$ cat config.mk
export PLATFORM = asap7
export DESIGN_NAME = encoder8to3_stream
export DESIGN_NICKNAME = d
export VERILOG_FILES = /design/src/rtl/encoder8to3_stream.sv
export SDC_FILE = /design/constraint.sdc
export NUM_CORES = 1
export LEC_CHECK = 0
export BUFFER_PORTS_ARGS = -buffer_cell BUFx2_ASAP7_75t_R
export CORE_MARGIN = 1.5
export CORE_UTILIZATION = 46
export CORNER = BC
export CTS_BUF_LIST = BUFx4_ASAP7_75t_R
export DETAILED_ROUTE_END_ITERATION = 10
export PLACE_DENSITY = 0.75
export SYNTH_ARGS = -nofsm -noshare
export SYNTH_HDL_FRONTEND = slang
export SYNTH_SLANG_ARGS = --single-unit
$ cat constraint.sdc
# times in ps, capacitances in fF
create_clock -name clk -period 440 [get_ports clk]
set_input_delay 22 -clock clk [delete_from_list [all_inputs] [get_ports clk]]
set_output_delay 22 -clock clk [all_outputs]
set_load 2 [all_outputs]
$ cat src/rtl/encoder8to3_stream.sv
// encoder8to3_stream
//   Sequential 8-to-3 encoder. An accepted request vector is latched into a
//   mask. Then the binary index of every set bit is streamed out, one per
//   transfer, in priority order. This block is the inverse of the 3-to-8
//   decoder.
//
// Parameters
//   PRIORITY_HIGH  0: the lowest set bit goes first. 1: the highest set bit goes first.
//
// Ports
//   clk        clock, rising edge
//   rst        synchronous active-high reset
//   in_valid   request vector I is valid
//   in_ready   block can accept a vector (IDLE)
//   I[7:0]     request vector
//   out_valid  O holds a valid index (EMIT)
//   out_ready  consumer accepts O this cycle
//   O[2:0]     index of the highest-priority pending bit
//   out_last   O is the final index of the current vector
//   pop[3:0]   popcount of the latched vector, held until the next accept
//   none       one-cycle pulse after an all-zero vector is accepted
//   busy       a vector is latched and not yet fully emitted
module encoder8to3_stream #(
  parameter bit PRIORITY_HIGH = 1'b0
) (
  input  logic       clk,
  input  logic       rst,
  input  logic       in_valid,
  output logic       in_ready,
  input  logic [7:0] I,
  output logic       out_valid,
  input  logic       out_ready,
  output logic [2:0] O,
  output logic       out_last,
  output logic [3:0] pop,
  output logic       none,
  output logic       busy
);

  typedef enum logic {IDLE, EMIT} state_e;

  state_e     state_q, state_d;
  logic [7:0] mask_q, mask_d;
  logic [3:0] pop_q, pop_d;
  logic       none_q, none_d;
  logic [2:0] idx;
  logic       one_left;

  function automatic logic [3:0] popcnt(input logic [7:0] v);
    logic [3:0] c;
    c = 4'd0;
    for (int k = 0; k < 8; k++) c = c + {3'b000, v[k]};
    return c;
  endfunction

  // Priority select over the mask. The bit written last in the loop wins.
  // The low-first order therefore scans downward, and the high-first order
  // scans upward. An empty mask gives index 0.
  always_comb begin
    idx = 3'd0;
    if (PRIORITY_HIGH) begin
      for (int k = 0; k < 8; k++)
        if (mask_q[k]) idx = 3'(k);
    end else begin
      for (int k = 7; k >= 0; k--)
        if (mask_q[k]) idx = 3'(k);
    end
  end

  // The mask has exactly one bit set.
  assign one_left = (mask_q != 8'd0) && ((mask_q & (mask_q - 8'd1)) == 8'd0);

  always_comb begin
    state_d = state_q;
    mask_d  = mask_q;
    pop_d   = pop_q;
    none_d  = 1'b0;
    unique case (state_q)
      IDLE: begin
        if (in_valid) begin
          if (I != 8'd0) begin
            mask_d  = I;
            pop_d   = popcnt(I);
            state_d = EMIT;
          end else begin
            pop_d  = 4'd0;
            none_d = 1'b1;
          end
        end
      end
      EMIT: begin
        // in_valid is deliberately ignored here; nothing is queued.
        if (out_ready) begin
          mask_d = mask_q & ~(8'd1 << idx);
          if (one_left) state_d = IDLE;
        end
      end
      default: state_d = IDLE;
    endcase
  end

  always_ff @(posedge clk) begin
    if (rst) begin
      state_q <= IDLE;
      mask_q  <= 8'd0;
      pop_q   <= 4'd0;
      none_q  <= 1'b0;
    end else begin
      state_q <= state_d;
      mask_q  <= mask_d;
      pop_q   <= pop_d;
      none_q  <= none_d;
    end
  end

  assign in_ready  = (state_q == IDLE);
  assign out_valid = (state_q == EMIT);
  assign busy      = (state_q == EMIT);
  assign O         = idx;
  assign out_last  = (state_q == EMIT) && one_left;
  assign pop       = pop_q;
  assign none      = none_q;

endmodule
==> results.yml, run 1 <==
drt:
  dr.pass1.iters: 2
  drc: 0
  wl_m2_um: 102
  drtIter0Drc: 24
  via_per_inst: 6.302
  wl_per_cell_um: 1.575
  wl_m4_um: 22
  topRoutingLayerUsed: "M5"
  wl_m3_um: 142
  drtAntennaViolNets: 0
  routed_wirelength_um: 282
  vias: 1128
floorplanning:
  rows: 20
  pin_count: 24
  start_util_pct: 48.04
  die_area_um2: 73.50
  fp.dieH_um: 8.573
  die_w_um: 8.573
  core_area_um2: 29.74
worst_setup_path:
  critPathRequiredTime_ps: 476
  start_kind: "input port"
  critPathKind: "input port to register"
  critPathCaptureType: "register"
  worstPathMaxFanout: 4
  r2r_slack_ps: 235
  arrival_ps: 339
final_layout:
  final_nets: 156
  utilization_pct: 56.91
  diodes: 0
  drive_gt1_share_pct: 38.13
  syn2layout_area_growth_pct: 18.47
synthesis:
  yosysTopAreaCell: "DFFHQNx1"
  async_flop_share_pct: 0
  syn-num-nets: 133
  syn_area_um2: 14.29
  synth.top_cell.area_share_pct: 28.57
  yosys_warnings: 1
  synth.distinct_cells: 33
  synthFlopType: "DFFHQNx1"
  synth.most_common_cell: "INVx1"
  postSynthCellCount: 117
  seq_area_frac_synth_pct: 28.57
  avgSynthCellArea_um2: 0.1221
  yosys-top-cells-count: "20 x INVx1, 14 x DFFHQNx1, 9 x NAND2x1"
  synth.top_cells.by_area: "DFFHQNx1 29%, INVx1 6.1%, FAx1 5.7%"
  ys_ff_latch: 14
place:
  dp.final_hpwl_um: 228.7
  io_buffers: 23
  pre_cts_ws_ps: 105.8
  routabilityCongestion: 0.4943
timing:
  setup_tns_ps: 0
  finalWorstSetupSlack_ps: 137.1
  finalCritPeriodShare_pct: 68.83
  fin_worst_skew_ps: 1.539
  relSlewSlack_pct: 71.06
  hold_viol_final: 0
  worstMarginPinSlew_ps: 92.61
  period_needed_ps: 302.9
  setup_viol_count_final: 0
  rsz0062_at_grt: "no"
  whs_ps: 2.274
  fmax_ghz: 3.302
  drv_slew: 0
clock_tree:
  cts_max_level: 1
  cts.sinks: 14
  root_buffer: "BUFx4"
  cts_tree: "built"
  clk_path_buf_depth: 2
  cts_setup_buffers: 0
  cts.reportedPaths.clkPinSlew_ps: 14
  clock_latency_ps: 37
  cts_buffers: 3
global_route:
  gr-total-overflow: 0
  grt_max_degree: 15
  grt_pass1_vias: 1069
  grtUsageTotal_pct: 4.850
  grt_pass1_wl_um: 479
pwr:
  p_sw_share_pct: 35.46
  power_frac_comb_pct: 42.3
  total_leakage_power_nw: 9.953
  max-vdd-ir-drop_uv: 3911
  pwr-share-clk_pct: 20.5
  power.density_nw_per_um2: 9818
  p_sw_w: 0.00005892
  seq_power_share_pct: 37.3
  p_int_w: 0.0001073
hold_path:
  hp-class: "input port to register"
run_status:
  status: "finished clean"
run:
  max_cap_violations: 0
## sequential cells by signal (all words and copies together), names as in the netlist
register and cells:
mask_q 8, pop 4, busy 1, none 1
## final timing paths
kind / startpoint / end / cells after the start
setup reg to reg: busy / mask_q[2] / 5
setup / recovery: I[1] / pop[2] / 13
hold reg to reg: pop[0] / pop[0] / 3
hold / removal: rst / mask_q[5] / 2
## worst max-delay path, cell delays in order
cell	delay (ps)
BUFx2	11
BUFx2	15
INVx1	11
FAx1	45
FAx1	58
INVx1	14
FAx1	43
INVx1	13
NAND2x1	19
FAx1	22
OA21x2	20
OR3x1	19
OA211x2	25
## area by class of cell
cell class | instances | area, um2
clock buffer | 3 | 0.3062
clock inverter | 1 | 0.05832
fill | 170 | 12.82
inverter | 20 | 0.8748
multi-input combinational | 77 | 8.690
sequential | 14 | 4.082
tap | 40 | 1.166
timing repair buffer | 24 | 1.750
## routing by layer
| layer | vias up | GRT usage [%] |
|---|---|---|
| M1 | 436 | - |
| M2 | 613 | 9.803 |
| M3 | 61 | 9.714 |
| M4 | 18 | 1.731 |
| M5 | 0 | 2.363 |
| M6 | 0 | 0 |
| M7 | - | 0 |
## placed cells by master, fill, tap and decap left out
master | netlist | layout
OR2x2 | 2 | 2
AND4x2 | 1 | 1
OAI21x1 | 6 | 6
AND2x4 | 1 | 1
AOI21x1 | 3 | 3
OA211x2 | 5 | 5
INVx1 | 20 | 20
BUFx2 | 2 | 24
AO32x1 | 4 | 4
OR3x1 | 1 | 1
OR5x1 | 1 | 1
NAND2x1 | 9 | 9
OA21x2 | 5 | 5
AO31x2 | 1 | 1
FAx1 | 4 | 4
OA221x2 | 1 | 1
AND3x1 | 5 | 5
BUFx4 | 0 | 3
INVx2 | 0 | 1
AOI22x1 | 1 | 1
NOR2x1 | 4 | 4
NOR3x1 | 1 | 1
DFFHQNx1 | 14 | 14
AND2x2 | 5 | 5
MAJx2 | 1 | 1
OR2x4 | 1 | 1
OR4x1 | 3 | 3
AOI211x1 | 1 | 1
OA22x2 | 1 | 1
AO21x1 | 8 | 8
XOR2x2 | 1 | 1
AND4x1 | 1 | 1
## power groups by stage
| stage | Sequential (W) | Clock [W] | Combinational [W] |
|---|---|---|---|
| 2_1_floorplan | 0.0000602 | 0 | 0.0000618 |
| 3_3_place_gp | 0.0000634 | 0 | 0.0000695 |
| 3_5_place_dp | 0.0000635 | 0 | 0.0000702 |
| 4_1_cts | 0.0000619 | 0.0000346 | 0.0000707 |
| 5_1_grt | 0.0000623 | 0.0000361 | 0.0000736 |
| 6_report | 0.0000620 | 0.0000340 | 0.0000702 |
## stage by stage
step | total power, W | std cells | cell area, um2
final | 0.0001662 | 179 | 16.93
after detailed placement | 0.0001337 | 174 | 16.49
after CTS | 0.0001672 | 179 | 16.93
after global placement | 0.0001330 | 174 | 16.49
after floorplan | 0.0001220 | 117 | 14.29
after global routing | 0.0001719 | 179 | 16.93
## cells by family after synthesis
kind of cell | synth area share, %
fa+ha+maj | 6.633
compound gates | 29.69
xor+xnor | 1.122
simple gates | 23.37
buf+inv | 10.61
flops | 28.57
## timing repair
action | CTS | global route
hold endpoints to repair | 1 | 0
hold buffers | 1 | 0
resized for setup | 0 | 0
No activity file was read; power rests on OpenSTA's default activity.
==> run 2: changes to the inputs <==
--- a/config.mk
+++ b/config.mk
@@ -11,7 +11,7 @@
 export CORNER = BC
 export CTS_BUF_LIST = BUFx4_ASAP7_75t_R
 export DETAILED_ROUTE_END_ITERATION = 10
-export PLACE_DENSITY = 0.75
+export PLACE_DENSITY = 0.78
 export SYNTH_ARGS = -nofsm -noshare
 export SYNTH_HDL_FRONTEND = slang
 export SYNTH_SLANG_ARGS = --single-unit
==> constraint.sdc (replaced) <==
# times in ps, capacitances in fF
create_clock -name clk -period 245 [get_ports clk]
set_input_delay 12.25 -clock clk [delete_from_list [all_inputs] [get_ports clk]]
set_output_delay 12.25 -clock clk [all_outputs]
set_load 2 [all_outputs]
==> results.yml, run 2 (synthesis results as in run 1) <==
run_status:
  status: "complete, but fails checks"
  violations: "setup timing"
clock_tree:
  clk_path_buf_depth: 2
  cts_buffers: 3
  root_buffer: "BUFx4"
  cts.sinks: 14
  cts_max_level: 1
  cts.reportedPaths.clkPinSlew_ps: 14
  clock_latency_ps: 37
  cts_tree: "built"
timing:
  finalWorstSetupSlack_ps: -6.496
  finalCritPeriodShare_pct: 102.7
  worstMarginPinSlew_ps: 68.47
  hold_viol_final: 0
  relSlewSlack_pct: 78.60
  period_needed_ps: 251.5
  drv_slew: 0
  fmax_ghz: 3.976
  fin_worst_skew_ps: 1.666
  rsz0062_at_grt: "yes"
  setup_viol_count_final: 3
final_layout:
  largest_register_ff_count: 8
  largest-register: "mask_q"
  syn2layout_area_growth_pct: 30.72
  diodes: 0
  stdcell_count: 192
  drive_gt1_share_pct: 45.39
  layout_commonest_cell: "BUFx2"
  final_nets: 169
  final_cell_mix: "27 x BUFx2, 17 x INVx1, 14 x DFFHQNx1"
  design_area_um2: 18.68
drt:
  drtIter0Drc: 19
  via_per_inst: 5.953
  wl_per_cell_um: 1.474
  routed_wirelength_um: 283
  vias: 1143
  drtAntennaViolNets: 0
  dr.pass1.iters: 2
  drc: 0
floorplanning:
  rows: 20
  fp.dieH_um: 8.573
  pin_count: 24
  start_util_pct: 48.04
  core_area_um2: 29.74
  die_w_um: 8.573
  die_area_um2: 73.50
global_route:
  grt_max_degree: 14
  grt_pass1_wl_um: 477
  grtUsageTotal_pct: 4.765
  gr-total-overflow: 0
  grt_pass1_vias: 1106
hold_path:
  hp-class: "input port to register"
worst_setup_path:
  crit_buf_inv: 4
  start_kind: "input port"
  critPathTopFamily: "adder cells"
  worstPathMaxFanout: 2
  crit_slowest_cell: "FAx1"
  critPathCaptureType: "register"
  critPathRequiredTime_ps: 280
  cpMostUsedCell: "FAx1"
  arrival_ps: 286
  slowest_delay_ps: 45
  cp_cell_sequence: "BUFx12f -> INVx8 -> FAx1 -> FAx1 -> INVx1 -> FAx1 -> INVx1 -> NAND2x1 -> FAx1 -> OA21x2 -> OR3x1 -> OA211x2"
  critPathKind: "input port to register"
pwr:
  max-vdd-ir-drop_uv: 6453
  seq_power_share_pct: 34.5
  p_sw_w: 0.0001078
  pwr-share-clk_pct: 18.9
  power.density_nw_per_um2: 16720
  total_leakage_power_nw: 11.59
  power_frac_comb_pct: 46.6
  p_sw_share_pct: 34.53
  total_power_w: 0.0003122
  p_int_w: 0.0002044
run:
  max_cap_violations: 0
place:
  routabilityCongestion: 0.4909
  dp.final_hpwl_um: 230.2
  dp.cells: 179
  io_buffers: 23
  place_area_um2: 17.35
## run 2: area by class of cell
| cell class | count | area (um2) |
|---|---|---|
| flip-flops and latches | 14 | 4.082 |
| inverters | 20 | 1.123 |
| clock buffers | 3 | 0.3062 |
| well taps | 40 | 1.166 |
| fillers | 146 | 11.07 |
| repair buffers | 37 | 3.251 |
| clock inverters | 1 | 0.05832 |
| multi-input cells | 77 | 8.690 |
## run 2: routing by layer
layer | vias up | GRT usage, % | wire (um)
M7 | - | 0 | 0
M6 | 0 | 0 | 0
M5 | 0 | 1.868 | 12
M4 | 16 | 1.947 | 24
M3 | 58 | 10.12 | 146
M2 | 607 | 9.130 | 100
M1 | 462 | - | -
## run 2: worst paths after layout
kind              startpoint         to  slack, ps  cells after the start
setup reg to reg   mask_q[4]       busy         73                      5
hold / removal          I[3]  mask_q[3]          3                      4
hold reg to reg       pop[0]     pop[0]         48                      3
setup / recovery        I[0]     pop[2]         -6                     12
## run 2: power groups by stage
stage	combinational, W	clock (W)	sequential [W]
3_3_place_gp	0.000136	0	0.000110
2_1_floorplan	0.000112	0	0.000108
3_5_place_dp	0.000137	0	0.000110
5_1_grt	0.000151	0.0000626	0.000108
4_1_cts	0.000142	0.0000600	0.000108
6_report	0.000145	0.0000592	0.000108
## run 2: worst min-delay path: cells and delay by family
family,cells,cell delay [ps]
simple gates,1,9
compound gates,1,8
buf+inv,2,22
## run 2: what timing repair did
| action | 4_1_cts | 5_1_grt |
|---|---|---|
| pin swaps | 8 | 1 |
| endpoints found under the setup margin | 2 | 3 |
| setup buffers | 0 | 2 |
| hold buffers | 7 | 0 |
| endpoints found under the hold margin | 10 | 0 |
| resized for setup | 12 | 0 |
## run 2: stage by stage
stage	util (%)	TNS, ps	hold slack [ps]	worst slack [ps]
2_1_floorplan	-	-87.01	14.87	-43.60
3_3_place_gp	58.33	-154.4	31.99	-57.17
3_5_place_dp	58.33	-185.8	32.87	-66.12
4_1_cts	62.21	-2.439	2.489	-2.439
5_1_grt	62.79	-45.81	2.226	-17.97
6_report	62.79	-10.92	2.713	-6.496
